===== config.mk =====
export PLATFORM = asap7
export DESIGN_NAME = nonrestoring_divider
export DESIGN_NICKNAME = d
export VERILOG_FILES = /design/src/rtl/div_pkg.sv /design/src/rtl/div_addsub.sv /design/src/rtl/nonrestoring_divider.sv
export SDC_FILE = /design/constraint.sdc
export NUM_CORES = 1
export LEC_CHECK = 0
export BUFFER_PORTS_ARGS = -buffer_cell BUFx2_ASAP7_75t_R
export CAP_MARGIN = 20
export CORE_MARGIN = 2
export CORE_UTILIZATION = 25
export CORNER = WC
export CTS_CLUSTER_DIAMETER = 8
export CTS_CLUSTER_SIZE = 28
export DETAILED_ROUTE_END_ITERATION = 8
export REMOVE_ABC_BUFFERS = 1
export SLEW_MARGIN = 20
export SYNTH_ARGS = -nofsm -noshare
export SYNTH_HDL_FRONTEND = slang
export SYNTH_SLANG_ARGS = --single-unit

===== constraint.sdc =====
# times in ps, capacitances in fF
create_clock -name clk -period 860 [get_ports clk]
set_clock_uncertainty 20 [all_clocks]
set_input_delay 43 -clock clk [delete_from_list [all_inputs] [get_ports clk]]
set_output_delay 43 -clock clk [all_outputs]
set_load 2 [all_outputs]

===== src/rtl/div_pkg.sv =====
`default_nettype none
// ============================================================================
// Module   : div_pkg
// Brief    : Shared state encoding and timing constants for nonrestoring_divider.
// Revision : 1.0
// ============================================================================
package div_pkg;

    localparam int DIV_WIDTH      = 8;
    localparam int CYCLES_PER_BIT = 3;    // SHIFT, ADDSUB, TEST per quotient bit
    localparam int DIV_OVERHEAD   = 2;    // CORRECT and OUTPUT

    typedef logic [2:0] div_state_t;

    localparam div_state_t IDLE    = 3'd0;
    localparam div_state_t SHIFT   = 3'd1;
    localparam div_state_t ADDSUB  = 3'd2;
    localparam div_state_t TEST    = 3'd3;
    localparam div_state_t CORRECT = 3'd4;
    localparam div_state_t OUTPUT  = 3'd5;
    localparam div_state_t DIVZ    = 3'd6;

    // Cycles from the start-sampling edge through the done cycle, inclusive.
    function automatic int div_latency(input int width);
        return CYCLES_PER_BIT * width + DIV_OVERHEAD;
    endfunction

endpackage
`default_nettype wire


===== src/rtl/div_addsub.sv =====
`default_nettype none
// ============================================================================
// Module   : div_addsub
// Brief    : WIDTH+2-bit adder/subtractor shared by ADDSUB and CORRECT steps.
// Revision : 1.0
// ============================================================================
module div_addsub
    import div_pkg::*;
#(
    parameter int WIDTH = DIV_WIDTH
) (
    input  logic [WIDTH+1:0] a,
    input  logic [WIDTH+1:0] m,
    input  logic             sub,
    output logic [WIDTH+1:0] sum
);

    assign sum = sub ? (a - m) : (a + m);

endmodule
`default_nettype wire


===== src/rtl/nonrestoring_divider.sv =====
`default_nettype none
// ============================================================================
// Module   : nonrestoring_divider
// Brief    : Sequential radix-2 non-restoring unsigned divider, start/done handshake.
// Revision : 1.0
// ============================================================================
module nonrestoring_divider
    import div_pkg::*;
#(
    parameter int WIDTH = DIV_WIDTH
) (
    input  logic             clk,
    input  logic             rst_b,
    input  logic             start,
    input  logic [WIDTH-1:0] dividend,
    input  logic [WIDTH-1:0] divisor,
    output logic [WIDTH-1:0] quotient,
    output logic [WIDTH-1:0] remainder,
    output logic             busy,
    output logic             done,
    output logic             div_by_zero
);

    localparam int            c_AW       = WIDTH + 2;
    localparam int            c_CW       = $clog2(WIDTH + 1);
    localparam logic [c_CW-1:0] c_CNT_LAST = c_CW'(WIDTH);

    div_state_t       r_state;
    logic [c_AW-1:0]  r_a;
    logic [c_AW-1:0]  r_m;
    logic [WIDTH-1:0] r_q;
    logic [c_CW-1:0]  r_cnt;
    logic             r_s;

    logic             w_sub;
    logic [c_AW-1:0]  w_sum;
    logic [c_AW-1:0]  w_a_corr;

    // Outside ADDSUB the shared adder only ever restores (A+M) in CORRECT.
    assign w_sub = (r_state == ADDSUB) ? ~r_s : 1'b0;

    div_addsub #(
        .WIDTH (WIDTH)
    ) u_addsub (
        .a   (r_a),
        .m   (r_m),
        .sub (w_sub),
        .sum (w_sum)
    );

    assign w_a_corr = r_a[c_AW-1] ? w_sum : r_a;

    assign busy = (r_state != IDLE);
    assign done = (r_state == OUTPUT) || (r_state == DIVZ);

    always_ff @(posedge clk or negedge rst_b) begin
        if (!rst_b) begin
            r_state     <= IDLE;
            r_a         <= '0;
            r_m         <= '0;
            r_q         <= '0;
            r_cnt       <= '0;
            r_s         <= 1'b0;
            quotient    <= '0;
            remainder   <= '0;
            div_by_zero <= 1'b0;
        end else begin
            case (r_state)
                IDLE: begin
                    if (start) begin
                        r_q   <= dividend;
                        r_m   <= {2'b00, divisor};
                        r_a   <= '0;
                        r_cnt <= '0;
                        if (divisor == '0) begin
                            quotient    <= '1;
                            remainder   <= dividend;
                            div_by_zero <= 1'b1;
                            r_state     <= DIVZ;
                        end else begin
                            r_state     <= SHIFT;
                        end
                    end
                end
                SHIFT: begin
                    r_s        <= r_a[c_AW-1];
                    {r_a, r_q} <= {r_a[c_AW-2:0], r_q, 1'b0};
                    r_state    <= ADDSUB;
                end
                ADDSUB: begin
                    r_a     <= w_sum;
                    r_q[0]  <= ~w_sum[c_AW-1];
                    r_cnt   <= r_cnt + c_CW'(1);
                    r_state <= TEST;
                end
                TEST: begin
                    r_state <= (r_cnt == c_CNT_LAST) ? CORRECT : SHIFT;
                end
                CORRECT: begin
                    r_a         <= w_a_corr;
                    quotient    <= r_q;
                    remainder   <= w_a_corr[WIDTH-1:0];
                    div_by_zero <= 1'b0;
                    r_state     <= OUTPUT;
                end
                OUTPUT: begin
                    r_state <= IDLE;
                end
                DIVZ: begin
                    r_state <= IDLE;
                end
                default: begin
                    r_state <= IDLE;
                end
            endcase
        end
    end

endmodule
`default_nettype wire


==> impl_metrics.json, run 1 <==
{
  "cts_resized": 0,
  "wl_per_cell_um": 1.95,
  "die_area_um2": 340,
  "clkSinkCount": 51,
  "crit_path_max_incr_delay_ps": 160,
  "routed-via-count": 3919,
  "crit_type": "flip-flop to flip-flop",
  "synthCells": 378,
  "critPathLaunchType": "flip-flop",
  "min_path_type": "primary input to flip-flop",
  "row_count": 52,
  "core_area_um2": 202,
  "die_w_um": 18.4,
  "ys_seq_area_share_pct": 37.1,
  "routed_wl_mm": 1.16,
  "avgSynthCellArea_um2": 0.138,
  "grt_pass1_wl_mm": 1.84,
  "post-cts-setup-buffers": 0,
  "r2r-start": "r_state[0]",
  "final_common_cell": "BUFx2",
  "critPathLaunch": "r_state[0]",
  "relSlewSlack_pct": 34.4,
  "status": "complete, no violations",
  "critical_path.max_fanout": 11,
  "final_nets": 507,
  "grt_usage_pct": 4.05,
  "maxCapViolCount": 0,
  "dpl.hpwl_um": 873,
  "grt_pass1_vias": 3505,
  "cp.arrival_ps": 773,
  "vdd_drop_max_v": 0.00167,
  "dieHeight_um": 18.4,
  "clk_pin_slew_ps": 47,
  "most-common-layout-cells": "76 x BUFx2, 51 x DFFASRHQNx1, 51 x TIEHIx1",
  "drt_iter0_markers": 134,
  "netlist_area_um2": 52.2,
  "drv_slew": 0,
  "async_flop_share_pct": 100,
  "rsz0062_at_grt": "false",
  "io_pins": 38,
  "final_antenna_net_count": 0,
  "endpoint_kind": "flip-flop",
  "path_cells": "NAND2x2 > OR3x1 > AND2x2 > XNOR2x2 > FAx1 > INVx1 > MAJx2 > MAJx2 > XNOR2x2 > XOR2x2 > AO221x1 > OA21x2",
  "cts_buffers": 5,
  "root_buffer": "BUFx4",
  "yosysUniqueCellTypes": 42,
  "max_freq_mhz": 1370,
  "r2r_slack_ps": 129,
  "gp_congestion": 0.524,
  "ys_ff_latch": 51,
  "fin_worst_hold_slack_ps": 11.9,
  "insertion_delay_ps": 88,
  "diodes": 0,
  "p_leak_nw": 564,
  "p_per_area_nw_per_um2": 7210,
  "area_delta_synth_final_pct": 18.9,
  "r2r_cells": 12,
  "final_hold_viol_count": 0,
  "start_util_pct": 25.9,
  "cts_tree": "built",
  "wl_m2_um": 521,
  "synth_ff_type": "DFFASRHQNx1",
  "first_pass_iters": 4,
  "clockBufferDepth": 2,
  "reg2reg_to": "r_a[4]",
  "tns_ps": 0,
  "via_per_inst": 6.62,
  "grt_max_degree": 32,
  "dr_wl_m3_um": 530,
  "period_needed_ps": 731,
  "final-setup-viol-count": 0,
  "tightest_slew_ps": 210,
  "hold_buffers": 34,
  "io_buffers": 37,
  "m4_length_um": 86,
  "fin_crit_sh_pct": 85.1,
  "crit_required_ps": 902,
  "drive_gt1_share_pct": 33.2,
  "endpoint": "r_a[4]",
  "cp_slowest_cell": "DFFASRHQNx1",
  "route.detailed.drc": 0,
  "yosysWarnings": 1,
  "overflow": 0,
  "cts.htree.levels": 2
}
## where the power goes
group	switching [mW]	internal, mW
clock	0.0196	0.00992
combinational	0.143	0.158
sequential	0.0322	0.0839
total	0.195	0.252
## final cells by class
type                       count  area [um2]
clock buffer                   5       0.510
clock inverter                 3       0.481
fill                         968         140
inverter                      49        2.14
multi-input combinational    253        28.7
sequential                    51        19.3
tap                          104        3.03
tie                           51        2.23
timing repair buffer          76        5.54
## how the worst min path moves through the flow
stage,startpoint,end,slack (ps),depth (start not counted)
detailed placement,rst_b,quotient[2],57,1
floorplan,rst_b,div_by_zero,-5,0
finish,dividend[5],remainder[5],12,5
global route,divisor[2],r_m[2],10,4
CTS,divisor[2],r_m[2],10,4
global placement,rst_b,quotient[2],56,1
## cells in the mapped netlist (9+ instances only)
library cell,n,share of area [%]
DFFASRHQNx1,51,37
AND3x1,19,3.2
OR2x2,10,1.7
NOR2x1,17,2.9
AOI21x1,11,2.5
INVx1,49,4.1
OR3x1,16,2.7
AND2x2,11,1.8
AO221x1,10,2.8
NAND2x1,15,2.5
OA21x2,13,2.5
XNOR2x2,11,3.4
AO21x1,41,6.9
AO22x1,9,2.3
BUFx2,19,2.7
## critical path, delay by kind of cell, from the launching register on
family / cells / cell delay, ps
buf+inv: 1 / 35
xor+xnor: 3 / 155
fa+ha+maj: 3 / 136
compound gates: 2 / 69
flops: 1 / 160
simple gates: 3 / 129
## stage by stage
stage	power (mW)	cell area, um2	util (%)	setup WS [ps]	cells
after global placement	0.412	58.5	29.0	141	550
after CTS	0.448	62.0	30.7	129	592
after global routing	0.468	62.0	30.7	106	592
final	0.447	62.0	30.7	129	592
after detailed placement	0.416	58.5	29.0	136	550
after floorplan	0.375	52.4	-	163	404
## registers in the layout (all words and copies together) (netlist names)
name         cells
r_state          3
quotient         8
r_s              1
div_by_zero      1
remainder        8
r_q              8
r_cnt            4
r_m              8
r_a             10
## layer usage
layer / global-route usage, % / part of all wire [%]
M7: 0 / 0
M6: 0 / 0
M5: 0.726 / 1.5
M4: 1.18 / 7.4
M3: 7.63 / 46
M2: 10.2 / 45
## cell families (layout without fill, tap and decap cells)
kind of cell | after synthesis | count (layout) | share of synthesized area (%)
other | 1 | 51 | 0.0838
XOR/XNOR | 20 | 20 | 6.20
AO/OA/AOI/OAI | 125 | 125 | 29.1
adder cells (fa/ha/maj) | 7 | 7 | 1.90
buffers and inverters | 73 | 133 | 7.77
flip-flops | 51 | 51 | 37.1
AND/OR/NAND/NOR | 101 | 101 | 17.9
Note: power is estimated with default switching activity, not from simulation.
==> inputs of run 2 (changes only) <==
CORE_ASPECT_RATIO = 0.75   (was default)
==> impl_metrics.json, run 2 (synthesis results as in run 1) <==
{
  "crit_type": "flip-flop to flip-flop",
  "die_w_um": 20.7,
  "routed-via-count": 4010,
  "final_hold_viol_count": 1,
  "root_buffer": "BUFx4",
  "cp.arrival_ps": 783,
  "most-common-layout-cells": "75 x BUFx2, 51 x DFFASRHQNx1, 51 x TIEHIx1",
  "insertion_delay_ps": 89,
  "crit_required_ps": 904,
  "period_needed_ps": 739,
  "pre_cts_ws_ps": 131,
  "grt_max_degree": 28,
  "io_pins": 38,
  "vdd_drop_max_v": 0.00184,
  "p_leak_nw": 565,
  "combPwrFrac_pct": 67.2,
  "worst_slack_ps": 121,
  "tns_ps": 0,
  "drt_iter0_markers": 143,
  "cts.htree.levels": 2,
  "clkSinkCount": 51,
  "top_register": "r_a",
  "r2r_cells": 12,
  "row_count": 45,
  "maxCapViolCount": 0,
  "total_power_uw": 453,
  "cts_buffers": 5,
  "fin_crit_sh_pct": 85.9,
  "tightest_slew_ps": 182,
  "r2r-start": "r_state[0]",
  "clk_pin_slew_ps": 51,
  "fin_cells": 577,
  "start_util_pct": 25.9,
  "intPower_uw": 252,
  "diodes": 0,
  "wl_per_cell_um": 2.09,
  "p_per_area_nw_per_um2": 7380,
  "drive_gt1_share_pct": 33.1,
  "routed_wl_mm": 1.21,
  "drv_slew": 0,
  "p_sw_uw": 200,
  "core_area_um2": 201,
  "post-cts-setup-buffers": 0,
  "rsz0062_at_grt": "false",
  "critical_path.max_fanout": 11,
  "die_area_um2": 341,
  "largest_reg_flops": 10,
  "endpoint_kind": "flip-flop",
  "dieHeight_um": 16.5,
  "seq_area_um2": 19.3,
  "switching_share_pct": 44.2,
  "first_pass_iters": 4,
  "overflow": 0,
  "violations": "negative hold slack",
  "final_nets": 506,
  "area_delta_synth_final_pct": 17.7,
  "gp_congestion": 0.548,
  "final_antenna_net_count": 0,
  "route.detailed.drc": 0,
  "reg2reg_to": "r_a[4]",
  "status": "finished, violations left",
  "p_clk_share_pct": 6.9,
  "io_buffers": 37,
  "multi_input_area_um2": 28.7,
  "num-fill-cells": 904,
  "grt_usage_pct": 4.21,
  "power_frac_seq_pct": 25.8,
  "r2r_slack_ps": 121,
  "via_per_inst": 6.95,
  "final_common_cell": "BUFx2",
  "critPathLaunch": "r_state[0]",
  "grt_pass1_wl_mm": 1.86,
  "min_path_type": "primary input to async pin",
  "grt_pass1_vias": 3450,
  "final-setup-viol-count": 0,
  "dpl.hpwl_um": 922,
  "relSlewSlack_pct": 43.1,
  "critPathLaunchType": "flip-flop",
  "dp.cells": 536,
  "max_freq_mhz": 1350,
  "fin_worst_hold_slack_ps": -0.701,
  "cts_tree": "built",
  "clockBufferDepth": 2
}
## run 2: worst max path at each step
stage / slack, ps / to
2_1_floorplan: 163 / r_a[4]
3_3_place_gp: 142 / r_a[8]
3_5_place_dp: 131 / r_a[8]
4_1_cts: 124 / r_a[4]
5_1_grt: 99 / r_a[8]
6_report: 121 / r_a[4]
## run 2: through the flow
step                util (%)  instance area (um2)
finish                  30.5                 61.4
global route            30.5                 61.4
CTS                     30.5                 61.4
detailed placement      28.9                 58.1
global placement        28.9                 58.1
floorplan                  -                 52.4
## run 2: critical path: stages, from the launching register on
cell and delay (ps):
DFFASRHQNx1 161, NAND2x2 58, OR3x1 40, AND2x2 31
XNOR2x2 57, FAx1 38, INVx1 37, MAJx2 57
MAJx2 45, XNOR2x2 48, XOR2x2 51, AO221x1 37
OA21x2 32
## run 2: per-layer routing
metal | vias to the layer above | GRT usage (%) | routed length (um)
M2 | 2248 | 11.6 | 581
M6 | 0 | 0 | 0
M3 | 252 | 7.07 | 496
M5 | 0 | 0.517 | 13
M1 | 1491 | - | -
M4 | 19 | 1.32 | 114
M7 | - | 0 | 0
## run 2: area by class of cell
cell class,count,share of cell area [%]
inverter,49,3.49
clock buffer,5,0.831
clock inverter,3,0.546
tap,90,4.28
multi-input combinational,253,46.8
sequential,51,31.5
timing repair buffer,75,8.91
tie,51,3.63
## run 2: repair_timing
| item | CTS | global route |
|---|---|---|
| hold buffers | 33 | 0 |
| endpoints found under the setup margin | 0 | 0 |
| endpoints found under the hold margin | 47 | 0 |
| gates resized for setup | 0 | 0 |
## run 2: power by group through the flow
| stage | clock (mW) | sequential [mW] | combinational (mW) |
|---|---|---|---|
| finish | 0.0315 | 0.117 | 0.305 |
| CTS | 0.0318 | 0.117 | 0.303 |
| global route | 0.0338 | 0.119 | 0.319 |
| global placement | 0 | 0.118 | 0.297 |
| detailed placement | 0 | 0.118 | 0.301 |
| floorplan | 0 | 0.115 | 0.260 |
